==> src/rtl/updnmod10_tracker.sv <==
// Receive-side tracker for a mod-10 up/down count stream: locks onto the digit,
// infers step direction, tracks signed decade wraps and counts illegal samples.
module updnmod10_tracker #(
    parameter int WRAP_W = 8,
    parameter int ERRC_W = 8
) (
    input  logic                     clk,
    input  logic                     reset,
    input  logic                     smp,
    input  logic [3:0]               cnt_in,
    input  logic                     clr,
    output logic                     lock,
    output logic [3:0]               digit,
    output logic                     moved,
    output logic                     dir,
    output logic signed [WRAP_W-1:0] wraps,
    output logic                     err,
    output logic [ERRC_W-1:0]        err_cnt
);

    typedef enum logic {ST_UNLOCKED, ST_LOCKED} state_t;

    localparam logic signed [WRAP_W-1:0] WRAP_ONE = 1;
    localparam logic [ERRC_W-1:0]        ERRC_ONE = 1;
    localparam logic [ERRC_W-1:0]        ERRC_MAX = '1;

    state_t                     r_state;
    logic                       r_lock;
    logic [3:0]                 r_digit;
    logic                       r_moved;
    logic                       r_dir;
    logic signed [WRAP_W-1:0]   r_wraps;
    logic                       r_err;
    logic [ERRC_W-1:0]          r_err_cnt;

    logic       w_in_range;
    logic [3:0] w_up_digit;
    logic [3:0] w_dn_digit;
    logic       w_lock_acq;
    logic       w_hold;
    logic       w_acc_up;
    logic       w_acc_dn;
    logic       w_reject;
    logic       w_wrap_inc;
    logic       w_wrap_dec;

    function automatic logic [ERRC_W-1:0] errc_sat_inc(input logic [ERRC_W-1:0] c);
        return (c == ERRC_MAX) ? c : c + ERRC_ONE;
    endfunction

    // Two's-complement step; overflow past the extremes wraps silently.
    function automatic logic signed [WRAP_W-1:0] wrap_step(
        input logic signed [WRAP_W-1:0] w,
        input logic                     inc,
        input logic                     dec
    );
        if (inc) return w + WRAP_ONE;
        if (dec) return w - WRAP_ONE;
        return w;
    endfunction

    always_comb begin
        w_in_range = (cnt_in <= 4'd9);
        w_up_digit = (r_digit == 4'd9) ? 4'd0 : r_digit + 4'd1;
        w_dn_digit = (r_digit == 4'd0) ? 4'd9 : r_digit - 4'd1;
        w_lock_acq = smp && (r_state == ST_UNLOCKED) && w_in_range;
        w_hold     = smp && (r_state == ST_LOCKED) && (cnt_in == r_digit);
        w_acc_up   = smp && (r_state == ST_LOCKED) && (cnt_in == w_up_digit);
        w_acc_dn   = smp && (r_state == ST_LOCKED) && (cnt_in == w_dn_digit);
        w_reject   = smp && !(w_lock_acq || w_hold || w_acc_up || w_acc_dn);
        w_wrap_inc = w_acc_up && (r_digit == 4'd9);
        w_wrap_dec = w_acc_dn && (r_digit == 4'd0);
    end

    always_ff @(posedge clk or negedge reset) begin
        if (!reset) begin
            r_state   <= ST_UNLOCKED;
            r_lock    <= 1'b0;
            r_digit   <= 4'd0;
            r_moved   <= 1'b0;
            r_dir     <= 1'b1;
            r_wraps   <= '0;
            r_err     <= 1'b0;
            r_err_cnt <= '0;
        end else begin
            r_moved <= w_acc_up || w_acc_dn;
            r_err   <= w_reject;
            if (w_lock_acq) begin
                r_state <= ST_LOCKED;
                r_lock  <= 1'b1;
                r_digit <= cnt_in;
            end else if (w_acc_up || w_acc_dn) begin
                r_digit <= cnt_in;
                r_dir   <= w_acc_up;
            end else if (w_reject && (r_state == ST_LOCKED)) begin
                r_state <= ST_UNLOCKED;
                r_lock  <= 1'b0;
            end
            // clr overrides any increment produced by a coincident sample
            if (clr) begin
                r_wraps   <= '0;
                r_err_cnt <= '0;
            end else begin
                r_wraps <= wrap_step(r_wraps, w_wrap_inc, w_wrap_dec);
                if (w_reject) r_err_cnt <= errc_sat_inc(r_err_cnt);
            end
        end
    end

    assign lock    = r_lock;
    assign digit   = r_digit;
    assign moved   = r_moved;
    assign dir     = r_dir;
    assign wraps   = r_wraps;
    assign err     = r_err;
    assign err_cnt = r_err_cnt;

endmodule

==> config.mk <==
export PLATFORM = ihp-sg13g2
export DESIGN_NAME = updnmod10_tracker
export DESIGN_NICKNAME = d
export VERILOG_FILES = /design/src/rtl/updnmod10_tracker.sv
export SDC_FILE = /design/constraint.sdc
export NUM_CORES = 1
export LEC_CHECK = 0
export BUFFER_PORTS_ARGS = -buffer_cell sg13g2_buf_2
export CAP_MARGIN = 40
export CORE_MARGIN = 35
export CORE_UTILIZATION = 45
export CTS_CLUSTER_SIZE = 7
export DETAILED_ROUTE_END_ITERATION = 12
export GPL_TIMING_DRIVEN = 0
export PLACE_DENSITY = 0.79
export SYNTH_ARGS = -nofsm -noshare
export SYNTH_HDL_FRONTEND = slang
export SYNTH_SLANG_ARGS = --single-unit
==> constraint.sdc <==
create_clock -name clk -period 2.4 [get_ports clk]
set_clock_uncertainty 0.1 [all_clocks]
set_input_delay 0.48 -clock clk [delete_from_list [all_inputs] [get_ports clk]]
set_output_delay 0.48 -clock clk [all_outputs]
set_load 0.005 [all_outputs]
**Word level (Yosys, flattened, before mapping)**

Index checks and enable logic that the tools add are counted.

- Output and inout port bits: 24
- Word-level logic and storage cells: 65
- Register bits after elaboration: 24

- Reduce and logical (&&, ||, !) cells: 23
- Equality and inequality tests: 7
- Bitwise logic cells: 2
- Add/sub/neg operators: 5
- Mux-type cells: 20
- Order comparisons: 1

Operators with widths:

| kind | count |
|---|---|
| two-way mux 8 bit | 8 |
| two-way mux 4 bit | 4 |
| equality test 4 bit | 3 |
| logical AND 1 bit | 10 |
| adder 8 x 1 -> 8 bit, second input constant | 1 |
| adder 8 x 2 -> 8 bit, second input constant | 1 |
| equality test 8 bit, second input constant | 1 |
| two-way mux 1 bit | 8 |
| subtractor 8 x 2 -> 8 bit, second input constant | 1 |
| AND reduction 2 bit | 3 |
| nonzero test 2 bit | 3 |
| adder 4 x 1 -> 4 bit, second input constant | 1 |
| equality test 4 bit, second input constant | 1 |
| less-or-equal comparator 4 bit, second input constant | 1 |
| logical NOT 4 bit | 1 |
| logical OR 1 bit | 4 |
| != test 2 bit, second input constant | 2 |
| subtractor 4 x 1 -> 4 bit, second input constant | 1 |
| nonzero test 3 bit | 1 |
| inverter 1 bit | 2 |
| logical NOT 1 bit | 1 |

**Longest topological paths before layout**

Gate-level depths: netlist of run 1.

- Depth in word-level cells: 12
- Depth in mapped cells: 11

**Least setup slack after synthesis of run 1**

No wires, ideal clock.

- Path type: input to register
- Start point: input cnt_in[1]
- End point: register r_err_cnt[5] (netlist: err_cnt[5])
- Library setup time: 124 ps
- Stages on the path: 11
- Arrival time: 1530 ps
- Path slack: 646 ps
- Required time: 2176 ps
- Cell sequence: buf_8 nand2b_1 a221oi_1 o21ai_1 and3_1 buf_4 or4_1 buf_2 nor3_1 xnor2_1 nor2_1

- Cells in the longest elaborated chain, start to end: 9

Ends and longest elaborated chain:

| what | line | source |
|---|---|---|
| from (decl) | 10 | `input logic [3:0] cnt_in,` |
| less-or-equal comparator 4 bit / equality test 4 bit (equally long branches) | 63, 67 |  |
| logical AND 1 bit (on tied branches) | 66, 67 |  |
| logical OR 1 bit (2 in series) | 70 | `w_reject = smp && !(w_lock_acq \|\| w_hold \|\| w_acc_up \|\| w_acc_dn);` |
| logical OR 1 bit (*) | 70 |  |
| logical NOT 1 bit (*) | 70 |  |
| logical AND 1 bit (*) | 70 |  |
| nonzero test 2 bit (no source line) (*) | n/a |  |
| AND reduction 2 bit (no source line) (*) | n/a |  |
| to (signal assigned) | 105 | `if (w_reject) r_err_cnt <= errc_sat_inc(r_err_cnt);` |
| to (decl) | 34 | `logic [ERRC_W-1:0] r_err_cnt;` |

Mark *: on every way between the ends. The rest lies on a longest branch, timed or not.
A chain may end at the register's enable or synchronous reset.

**Worst setup path after layout of run 1**

- Start point: register r_digit[3] (netlist: digit[3])
- End point: register r_wraps[4] (netlist: wraps[4])

- Cells in the longest elaborated chain, start to end: 9

Ends and longest elaborated chain:

| what | line | source |
|---|---|---|
| from (decl) | 29 | `logic [3:0] r_digit;` |
| from (signal assigned) | 91 | `r_digit <= cnt_in;` |
| from (signal assigned) | 93 | `r_digit <= cnt_in;` |
| subtractor 4 x 1 -> 4 bit (tied with other cells) | 65 | `w_dn_digit = (r_digit == 4'd0) ? 4'd9 : r_digit - 4'd1;` |
| two-way mux 4 bit (on tied branches) | 65, 64 |  |
| equality test 4 bit (on tied branches) | 69, 68 |  |
| logical AND 1 bit (on tied branches) | 69, 68 |  |
| logical AND 1 bit (on tied branches) | 72, 71 |  |
| two-way mux 1 bit (tied with other cells) (2 in series) | 58 | `if (dec) return w - WRAP_ONE;` |
| two-way mux 1 bit / two-way mux 8 bit (equally long branches) | 100, 58 |  |
| nonzero test 3 bit (no source line) / two-way mux 8 bit (equally long branches) | n/a |  |
| to (signal assigned) | 104 | `r_wraps <= wrap_step(r_wraps, w_wrap_inc, w_wrap_dec);` |
| to (decl) | 32 | `logic signed [WRAP_W-1:0] r_wraps;` |

Parallel ways exist; a longest one is shown, timed or not. The select of a mux whose other input is x is not followed.

==> results of run 1 <==
routing by layer:
metal,part of all wire [%],global-route usage [%],vias up,routed length (um)
Metal1,-,-,666,-
Metal3,42,5.252,10,2198
Metal2,57,8.120,516,2990
Metal4,0.76,0,0,40
Metal5,0,0,-,0
Yosys cell counts, types with 2 or more instances:
| cell | n |
|---|---|
| sg13g2_nand2b_1 | 7 |
| sg13g2_inv_1 | 10 |
| sg13g2_a21o_1 | 2 |
| sg13g2_buf_16 | 3 |
| sg13g2_a21oi_2 | 2 |
| sg13g2_a221oi_1 | 3 |
| sg13g2_or3_1 | 4 |
| sg13g2_nand2_1 | 7 |
| sg13g2_xnor2_1 | 10 |
| sg13g2_xor2_1 | 9 |
| sg13g2_or4_1 | 2 |
| sg13g2_dfrbpq_1 | 24 |
| sg13g2_buf_8 | 2 |
| sg13g2_nand3_1 | 6 |
| sg13g2_buf_4 | 2 |
| sg13g2_nand3b_1 | 2 |
| sg13g2_nor4_1 | 2 |
| sg13g2_nand4_1 | 4 |
| sg13g2_and2_1 | 2 |
| sg13g2_a21oi_1 | 8 |
| sg13g2_and3_1 | 2 |
| sg13g2_nor2_1 | 20 |
| sg13g2_nor2b_1 | 3 |
| sg13g2_mux2_1 | 5 |
| sg13g2_nor3_1 | 4 |
| sg13g2_o21ai_1 | 10 |
worst max-delay path by stage:
stage          startpoint    endpoint  slack, ns
4_1_cts          digit[3]    wraps[4]       0.40
3_5_place_dp    cnt_in[1]    wraps[7]       0.39
6_report         digit[3]    wraps[4]       0.40
5_1_grt          digit[3]    wraps[4]       0.24
2_1_floorplan   cnt_in[1]  err_cnt[5]       0.65
3_3_place_gp    cnt_in[0]    wraps[4]       0.48
cell type report:
type	count	share of cell area, %
plain buffers	9	7.147
multi-input cells	123	41.86
flip-flops and latches	24	36.76
clock buffers	5	2.269
repair buffers	38	10.27
inverters	10	1.702
registers in the layout, summed over array words and instances (netlist names):
register / count
digit: 4
dir: 1
err: 1
err_cnt: 8
lock: 1
moved: 1
wraps: 8
cells by family (layout without fill, tap and decap cells):
kind of cell    after synthesis  in the layout  share of synthesized area (%)
mux                           6              6                          3.956
flops                        24             24                          42.02
buf+inv                      19             62                          10.12
xor+xnor                     19             19                          9.857
compound gates               25             25                          9.339
simple gates                 73             73                          24.71
stage by stage:
stage	util (%)	setup WS [ns]	hold WS (ns)
after floorplan	-	0.6461	0.1818
after global routing	53.75	0.2382	0.2382
final	53.75	0.4044	0.2197
after global placement	51.43	0.4757	0.1956
after CTS	53.75	0.4032	0.2250
after detailed placement	52.53	0.3864	0.2099
cell usage in the layout, fill, tap and decap left out:
master and instances:
sg13g2_buf_4 7, sg13g2_mux2_1 5, sg13g2_nor2_1 20, sg13g2_and4_1 1, sg13g2_nand3b_1 2, sg13g2_nand2_1 7
sg13g2_xnor2_1 10, sg13g2_nor4_1 2, sg13g2_buf_1 10, sg13g2_nand2b_2 1, sg13g2_nand4_1 4, sg13g2_or2_2 1
sg13g2_or3_1 4, sg13g2_nor3_1 4, sg13g2_a221oi_1 3, sg13g2_dfrbpq_1 24, sg13g2_nand2_2 1, sg13g2_nor2b_2 1
sg13g2_inv_1 10, sg13g2_o21ai_1 10, sg13g2_nor2_2 1, sg13g2_nor2b_1 3, sg13g2_and2_1 2, sg13g2_and3_1 2
sg13g2_nand2b_1 7, sg13g2_or2_1 1, sg13g2_a21oi_1 8, sg13g2_buf_8 2, sg13g2_a21o_1 2, sg13g2_nor3_2 1
sg13g2_mux2_2 1, sg13g2_or4_1 2, sg13g2_buf_16 3, sg13g2_nand3_1 6, sg13g2_xor2_1 9, sg13g2_a21oi_2 2
sg13g2_buf_2 30
worst min-delay path, cell delays in order, from the launching register on:
cell and delay [ns]:
sg13g2_dfrbpq_1 0.19, sg13g2_nor2_1 0.06, sg13g2_nor2_1 0.04
where the power goes:
group	internal (W)	switching [W]
Clock	0.0000769	0.0000854
Sequential	0.000606	0.0000293
Combinational	0.000243	0.000175
==> summary.txt, run 1 <==
Die
  – # Taps: 0
  – Number of top-level design ports: 32
  – Die height: 148.9 um
  – Core region area: 5951 um2
  – Die span in x: 148.9 um
  – Die area: 22,160 um2
  – Initial standard-cell utilization of the core: 47.01%
  – Row Count: 20

Min path
  – End of the worst hold path: dir
  – Hold Path Cell Cnt: 2
  – Hold/Removal Path Class: register to register
  – Hold path start: dir

Placement
  – Weighted congestion reported at the end of routability-driven placement: 0.5070
  – Cell Count Post-Placement: 204
  – Count of port buffers added during placement: 29
  – Cell area reported after detailed placement: 3126 um2
  – Half-perimeter wire length after placement: 4324 um

Cells and area
  – Total area of sequential cells: 1176 um2
  – Non-Filler Cell Area, Final: 3199 um2
  – Share of post-route cells with drive strength above 1: 24.40%
  – Filler cell count in the final layout: 350
  – Combined area of the multi-input logic cells: 1339 um2
  – Area added between synthesis and finish: 14.33%
  – Diode count: 0
  – Layout net count: 219
  – Number of non-filler instances in the completed layout: 209

Yosys
  – Post-synthesis sequential area ratio: 42.02%
  – Flip-flop and latch count after synthesis: 24
  – YS warnings: 1
  – Number of nets in the synthesized netlist: 174
  – Top flip-flop cell by instance count after synthesis: sg13g2_dfrbpq_1
  – Summed instance area of the synthesized netlist: 2798 um2
  – Number of different library cells in the post-synthesis netlist: 37
  – Cell taking the most area after synthesis: sg13g2_dfrbpq_1
  – Top cells by area, synth: sg13g2_dfrbpq_1 42%, sg13g2_nor2_1 5.2%, sg13g2_xnor2_1 5.2%
  – Mean cell area of the mapped netlist: 16.85 um2
  – Top-area cell type share of the netlist area: 42.02%
  – Synthesized instance count: 166

STA
  – Total count of max-transition violations in the final report: 0
  – Number of max-fanout violations in the final report: 0
  – Fin Setup TNS: 0 ns
  – Timing-limited maximum frequency: 0.5011 GHz
  – Final setup violation count: 0
  – Slew at the pin closest to its max-slew limit: 0.4036 ns
  – Period utilization: 83.15%
  – Worst slew margin relative to its limit: 83.90%
  – Setup repair after global routing missed its margin: false
  – Minimum clock period after layout: 1.996 ns
  – Final Hold Fails: 0

CTS
  – H-tree depth reported by CTS: 2
  – Clock latency of the later-clocked register in the worst-skew pair: 0.20 ns
  – CTS Hold Bufs: 0
  – Total clock sinks: 24
  – Inserted Clock Buffers: 5
  – TritonCTS clock tree: built
  – Count of buffers added by post-CTS timing repair for setup: 0
  – Number of buffers on the longest clock path: 2
  – Clock-pin slew reported for the worst setup and hold paths after clock tree synthesis: 0.05 ns
  – Post-cts resize count: 0
  – Clock tree root buffer cell: sg13g2_buf_4

Pwr
  – Reported leakage power: 188.4 nW
  – Overall power after layout: 0.001216 W
  – Total power per unit cell area: 380.1 nW/um2
  – Maximum ir drop on the vdd rail: 2529 uV

Route
  – Average detailed-routed wire length per instance: 25.02 um
  – Routed vias/inst: 5.703
  – DR vias: 1,192
  – Detailed Route Iter0 Violations: 71
  – Antenna Nets Post-Route: 0
  – Final wirelength: 5229 um
  – Post-route DRC: 0
  – DR pass1 iterations: 4

GRT
  – First-pass GRT wire length: 7984 um
  – Via count of the first global-routing pass: 1,220
  – Number of antenna violations at the first check in global routing: 0
  – Maximum number of pins on one net before global-route repair: 9
  – All-Layer GR Usage: 3.267%
  – Grt total ovfl: 0

Worst setup path
  – Max stage delay on crit path: 0.37 ns
  – Critical path buffers and inverters: 2
  – Flop-to-flop setup slack: 0.40 ns
  – Maximum fanout count along the critical path: 8
  – Start of the worst register-to-register path: digit[3]
  – Data required, critical path: 2.38 ns
  – Critical Path End Type: register
  – Critical R2R Capture: wraps[4]
  – Master of the slowest instance on the critical path: sg13g2_a221oi_1
  – Cell count of the worst reg-to-reg path: 10
  – Critical-path cell list: buf_16 > buf_1 > nand3b_1 > a21oi_2 > or3_1 > a221oi_1 > nand3_1 > mux2_1 > xor2_1 > nor2_1
  – Arrival time at the worst endpoint: 1.97 ns
  – Type of the setup path with the least slack: register to register
  – Cell family with the largest share of critical-path delay: simple AND/OR/NAND/NOR gates
  – CP startpoint kind: register
  – Number of stages on the worst setup path: 10

Status
  – Status: completed

Flow run
  – Max_cap viols: 0
Note: power is estimated with default switching activity, not from simulation.
==> run 2: changes to the inputs <==
Settings changed: ABC_AREA set to 1.
Clock period 2.4 ns to 2 ns, I/O delays scaled along.
==> run 2 against run 1 <==
  * Synthesized cell count rose by 35%
  * Worst setup slack lost 0.26 ns
  * Critical path depth grew 6
==> summary.txt, run 2 <==
GRT
  – Maximum number of pins on one net before global-route repair: 9 (unchanged)
  – First-pass GRT wire length: 9115 um (+14%)
  – All-Layer GR Usage: 3.403% (+0.14 points)
  – Number of antenna violations at the first check in global routing: 0 (unchanged)
  – Via count of the first global-routing pass: 1,421 (+16%)
  – Grt total ovfl: 0 (unchanged)

Yosys
  – Most instantiated library cell after synthesis: sg13g2_nand2_1
  – Top flip-flop cell by instance count after synthesis: sg13g2_dfrbpq_1
  – Summed instance area of the synthesized netlist: 2976 um2 (+6.4%)
  – Cell taking the most area after synthesis: sg13g2_dfrbpq_1
  – Top-area cell type share of the netlist area: 39.51% (-2.5 points)
  – Mean cell area of the mapped netlist: 13.28 um2 (-21%)
  – YS warnings: 1 (unchanged)
  – Number of different library cells in the post-synthesis netlist: 26 (-30%)
  – Number of nets in the synthesized netlist: 232 (+33%)
  – Synthesized instance count: 224 (+35%)
  – Post-synthesis sequential area ratio: 39.51% (-2.5 points)
  – Flip-flop and latch count after synthesis: 24 (unchanged)
  – Top cell types by occurrence after synthesis: 53 x sg13g2_nand2_1, 28 x sg13g2_nand3_1, 26 x sg13g2_inv_1
  – Top cells by area, synth: sg13g2_dfrbpq_1 40%, sg13g2_nand2_1 13%, sg13g2_nand3_1 8.5%

Pwr
  – Maximum ir drop on the vdd rail: 3911 uV (+55%)
  – Clock power share: 12.1% (-1.3 points)
  – Reported leakage power: 184.1 nW (-2.3%)
  – Overall power after layout: 0.001586 W (+30%)
  – Combinational Power Share: 36.9% (+2.5 points)
  – Total power per unit cell area: 466.4 nW/um2 (+23%)
  – Sequential Power Share: 51.0% (-1.3 points)
  – Cell internal pwr: 0.001136 W (+23%)
  – Switching share of power: 28.35% (+4.5 points)
  – Switching pwr: 0.0004497 W (+55%)

Cells and area
  – Most common library cell in the layout ignoring fill and taps: sg13g2_nand2_1
  – Share of post-route cells with drive strength above 1: 24.16% (-0.24 points)
  – Total area of sequential cells: 1176 um2 (unchanged)
  – Number of non-filler instances in the completed layout: 269 (+29%)
  – Combined area of the multi-input logic cells: 1470 um2 (+9.8%)
  – Most frequent cells in the layout: 53 x sg13g2_nand2_1, 35 x sg13g2_buf_2, 28 x sg13g2_nand3_1, 26 x sg13g2_inv_1, 24 x sg13g2_dfrbpq_1
  – Layout net count: 279 (+27%)
  – Utilization after layout: 55.44% (+1.7 points)
  – Area added between synthesis and finish: 14.27% (about the same)
  – Diode count: 0 (unchanged)
  – Filler cell count in the final layout: 371 (+6.0%)

STA
  – Fin Setup TNS: 0 ns (unchanged)
  – Final setup violation count: 0 (unchanged)
  – Worst slew margin relative to its limit: 90.40% (+6.5 points)
  – Total count of max-transition violations in the final report: 0 (unchanged)
  – Number of max-fanout violations in the final report: 0 (unchanged)
  – Final Hold Fails: 0 (unchanged)
  – Period utilization: 92.84% (+9.7 points)
  – Slew at the pin closest to its max-slew limit: 0.2406 ns (-0.1630 ns)
  – Setup repair after global routing missed its margin: false
  – Final Worst Setup Slack: 0.1432 ns (-0.2611 ns)
  – Timing-limited maximum frequency: 0.5386 GHz (+7.5%)
  – Minimum clock period after layout: 1.857 ns (-0.1389 ns)

Route
  – Metal3 WL: 2557 um (+16%)
  – Detailed Route Iter0 Violations: 120 (+69%)
  – DR pass1 iterations: 4 (unchanged)
  – Routed vias/inst: 5.487 (-3.8%)
  – DR top layer: Metal4
  – DR vias: 1,476 (+24%)
  – Antenna Nets Post-Route: 0 (unchanged)
  – Amount of wire on Metal4 after detailed routing: 94 um (+140%)
  – Final wirelength: 5840 um (+12%)
  – Average detailed-routed wire length per instance: 21.71 um (-13%)
  – Metal2 wire length: 3188 um (+6.6%)
  – Post-route DRC: 0 (unchanged)

Flow run
  – Max_cap viols: 0 (unchanged)

CTS
  – Clock tree root buffer cell: sg13g2_buf_4
  – Total clock sinks: 24 (unchanged)
  – CTS Hold Bufs: 0 (unchanged)
  – Clock-pin slew reported for the worst setup and hold paths after clock tree synthesis: 0.05 ns (about the same)
  – H-tree depth reported by CTS: 2 (unchanged)
  – Number of buffers on the longest clock path: 2 (unchanged)
  – Clock latency of the later-clocked register in the worst-skew pair: 0.19 ns (about the same)
  – Inserted Clock Buffers: 5 (unchanged)
  – TritonCTS clock tree: built

Die
  – Die area: 22,900 um2 (+3.3%)
  – Core region area: 6133 um2 (+3.0%)
  – Die height: 151.3 um (+1.7%)
  – Initial standard-cell utilization of the core: 48.52% (+1.5 points)
  – Die span in x: 151.3 um (+1.7%)
  – Number of top-level design ports: 32 (unchanged)
  – Row Count: 20 (unchanged)
  – # Taps: 0 (unchanged)

Worst setup path
  – Data required, critical path: 1.98 ns (-0.40 ns)
  – Arrival time at the worst endpoint: 1.84 ns (-0.13 ns)
  – CP startpoint kind: register
  – Critical Path End Type: register
  – Master of the slowest instance on the critical path: sg13g2_dfrbpq_1
  – Cell family with the largest share of critical-path delay: simple AND/OR/NAND/NOR gates
  – Critical path buffers and inverters: 6 (+4)
  – Maximum fanout count along the critical path: 8 (unchanged)
  – Critical-path cell list: buf_16 > buf_2 > xnor2_1 > nand2_1 > nand2_1 > nand2_1 > nor2_2 > nand3_1 > buf_4 > buf_2 > nand3_1 > buf_4 > inv_4 > nor2_2 > nand3_1 > nor2b_1
  – Type of the setup path with the least slack: register to register
  – Max stage delay on crit path: 0.23 ns (-0.14 ns)

Status
  – Status: completed

Min path
  – Hold/Removal Path Class: register to register

Placement
  – Post-Place Worst Slack: 0.05673 ns (-0.3296 ns)
  – Half-perimeter wire length after placement: 4704 um (+8.8%)
  – Weighted congestion reported at the end of routability-driven placement: 0.4843 (-4.5%)
  – Cell Count Post-Placement: 263 (+29%)
  – Count of port buffers added during placement: 31 (+6.9%)
==> run 2: cell types whose count changed after synthesis, moves of 4 or more <==
cell            delta
sg13g2_xnor2_1     -6
sg13g2_a21oi_1     -4
sg13g2_mux2_1      -5
sg13g2_nand4_1     +5
sg13g2_inv_1      +16
sg13g2_nand2_1    +46
sg13g2_or3_1       -4
sg13g2_nand3_1    +22
sg13g2_nor2_1      -6
sg13g2_nand2_2     +5
sg13g2_xor2_1      -7
==> run 2: tightest hold or removal path: cells and delay by family (launching register included) <==
| family | cells | cell delay [ns] |
|---|---|---|
| AOI/OAI and AO/OA | 1 | 0.05 |
| DFF | 1 | 0.19 |
| and+or+nand+nor | 1 | 0.03 |
==> run 2: area by class of cell <==
cell class                      count  share of cell area [%]
Buffer                              6                   4.482
Clock buffer                        5                   2.134
Multi-Input combinational cell    164                   43.22
Sequential cell                    24                   34.58
Timing Repair Buffer               40                   10.35
Inverter                           30                   5.229
==> run 2: what timing repair did <==
action / CTS / global route
endpoints found under the hold margin: 0 / 0
setup buffers: 0 / 1
resized for setup: 0 / 3
setup endpoints to repair: 0 / 14
==> run 2: path summary, 6_finish.rpt <==
path	start	to	slack, ns	cells past startpoint
max	digit[1]	wraps[7]	0.14	16
min	err_cnt[7]	err_cnt[7]	0.20	2
max reg2reg	digit[1]	wraps[7]	0.14	16
min reg2reg	err_cnt[7]	err_cnt[7]	0.20	2
max in group asynchronous	reset	dir	1.03	3
min in group asynchronous	reset	wraps[6]	0.46	2
==> run 2: kinds of logic after synthesis <==
logic type / count (synthesis) / share of synthesized area [%]
AO/OA/AOI/OAI: 17 / 5.183
XOR/XNOR: 6 / 2.927
buffers and inverters: 36 / 11.10
flip-flops: 24 / 39.51
multiplexers: 1 / 0.6707
AND/OR/NAND/NOR: 140 / 40.61
==> run 2: metrics by stage <==
step                      cell area (um2)  hold WS [ns]
after detailed placement             3315        0.1869
final                                3400        0.1992
after global routing                 3400        0.2310
after global placement               3257        0.1914
after floorplan                      2976        0.1781
after CTS                            3387        0.2020
==> run 2: power groups by stage <==
stage          Sequential (W)  Combinational (W)  Clock (W)
2_1_floorplan        0.000812           0.000427          0
3_3_place_gp         0.000814           0.000569          0
3_5_place_dp         0.000817           0.000585          0
4_1_cts              0.000809           0.000589   0.000198
5_1_grt              0.000816           0.000652   0.000211
6_report             0.000808           0.000586   0.000192
==> run 2: per-layer routing <==
| metal | vias to the layer above | global-route usage [%] |
|---|---|---|
| Metal1 | 827 | - |
| Metal2 | 625 | 8.380 |
| Metal3 | 24 | 5.523 |
| Metal4 | 0 | 0 |
| Metal5 | - | 0 |
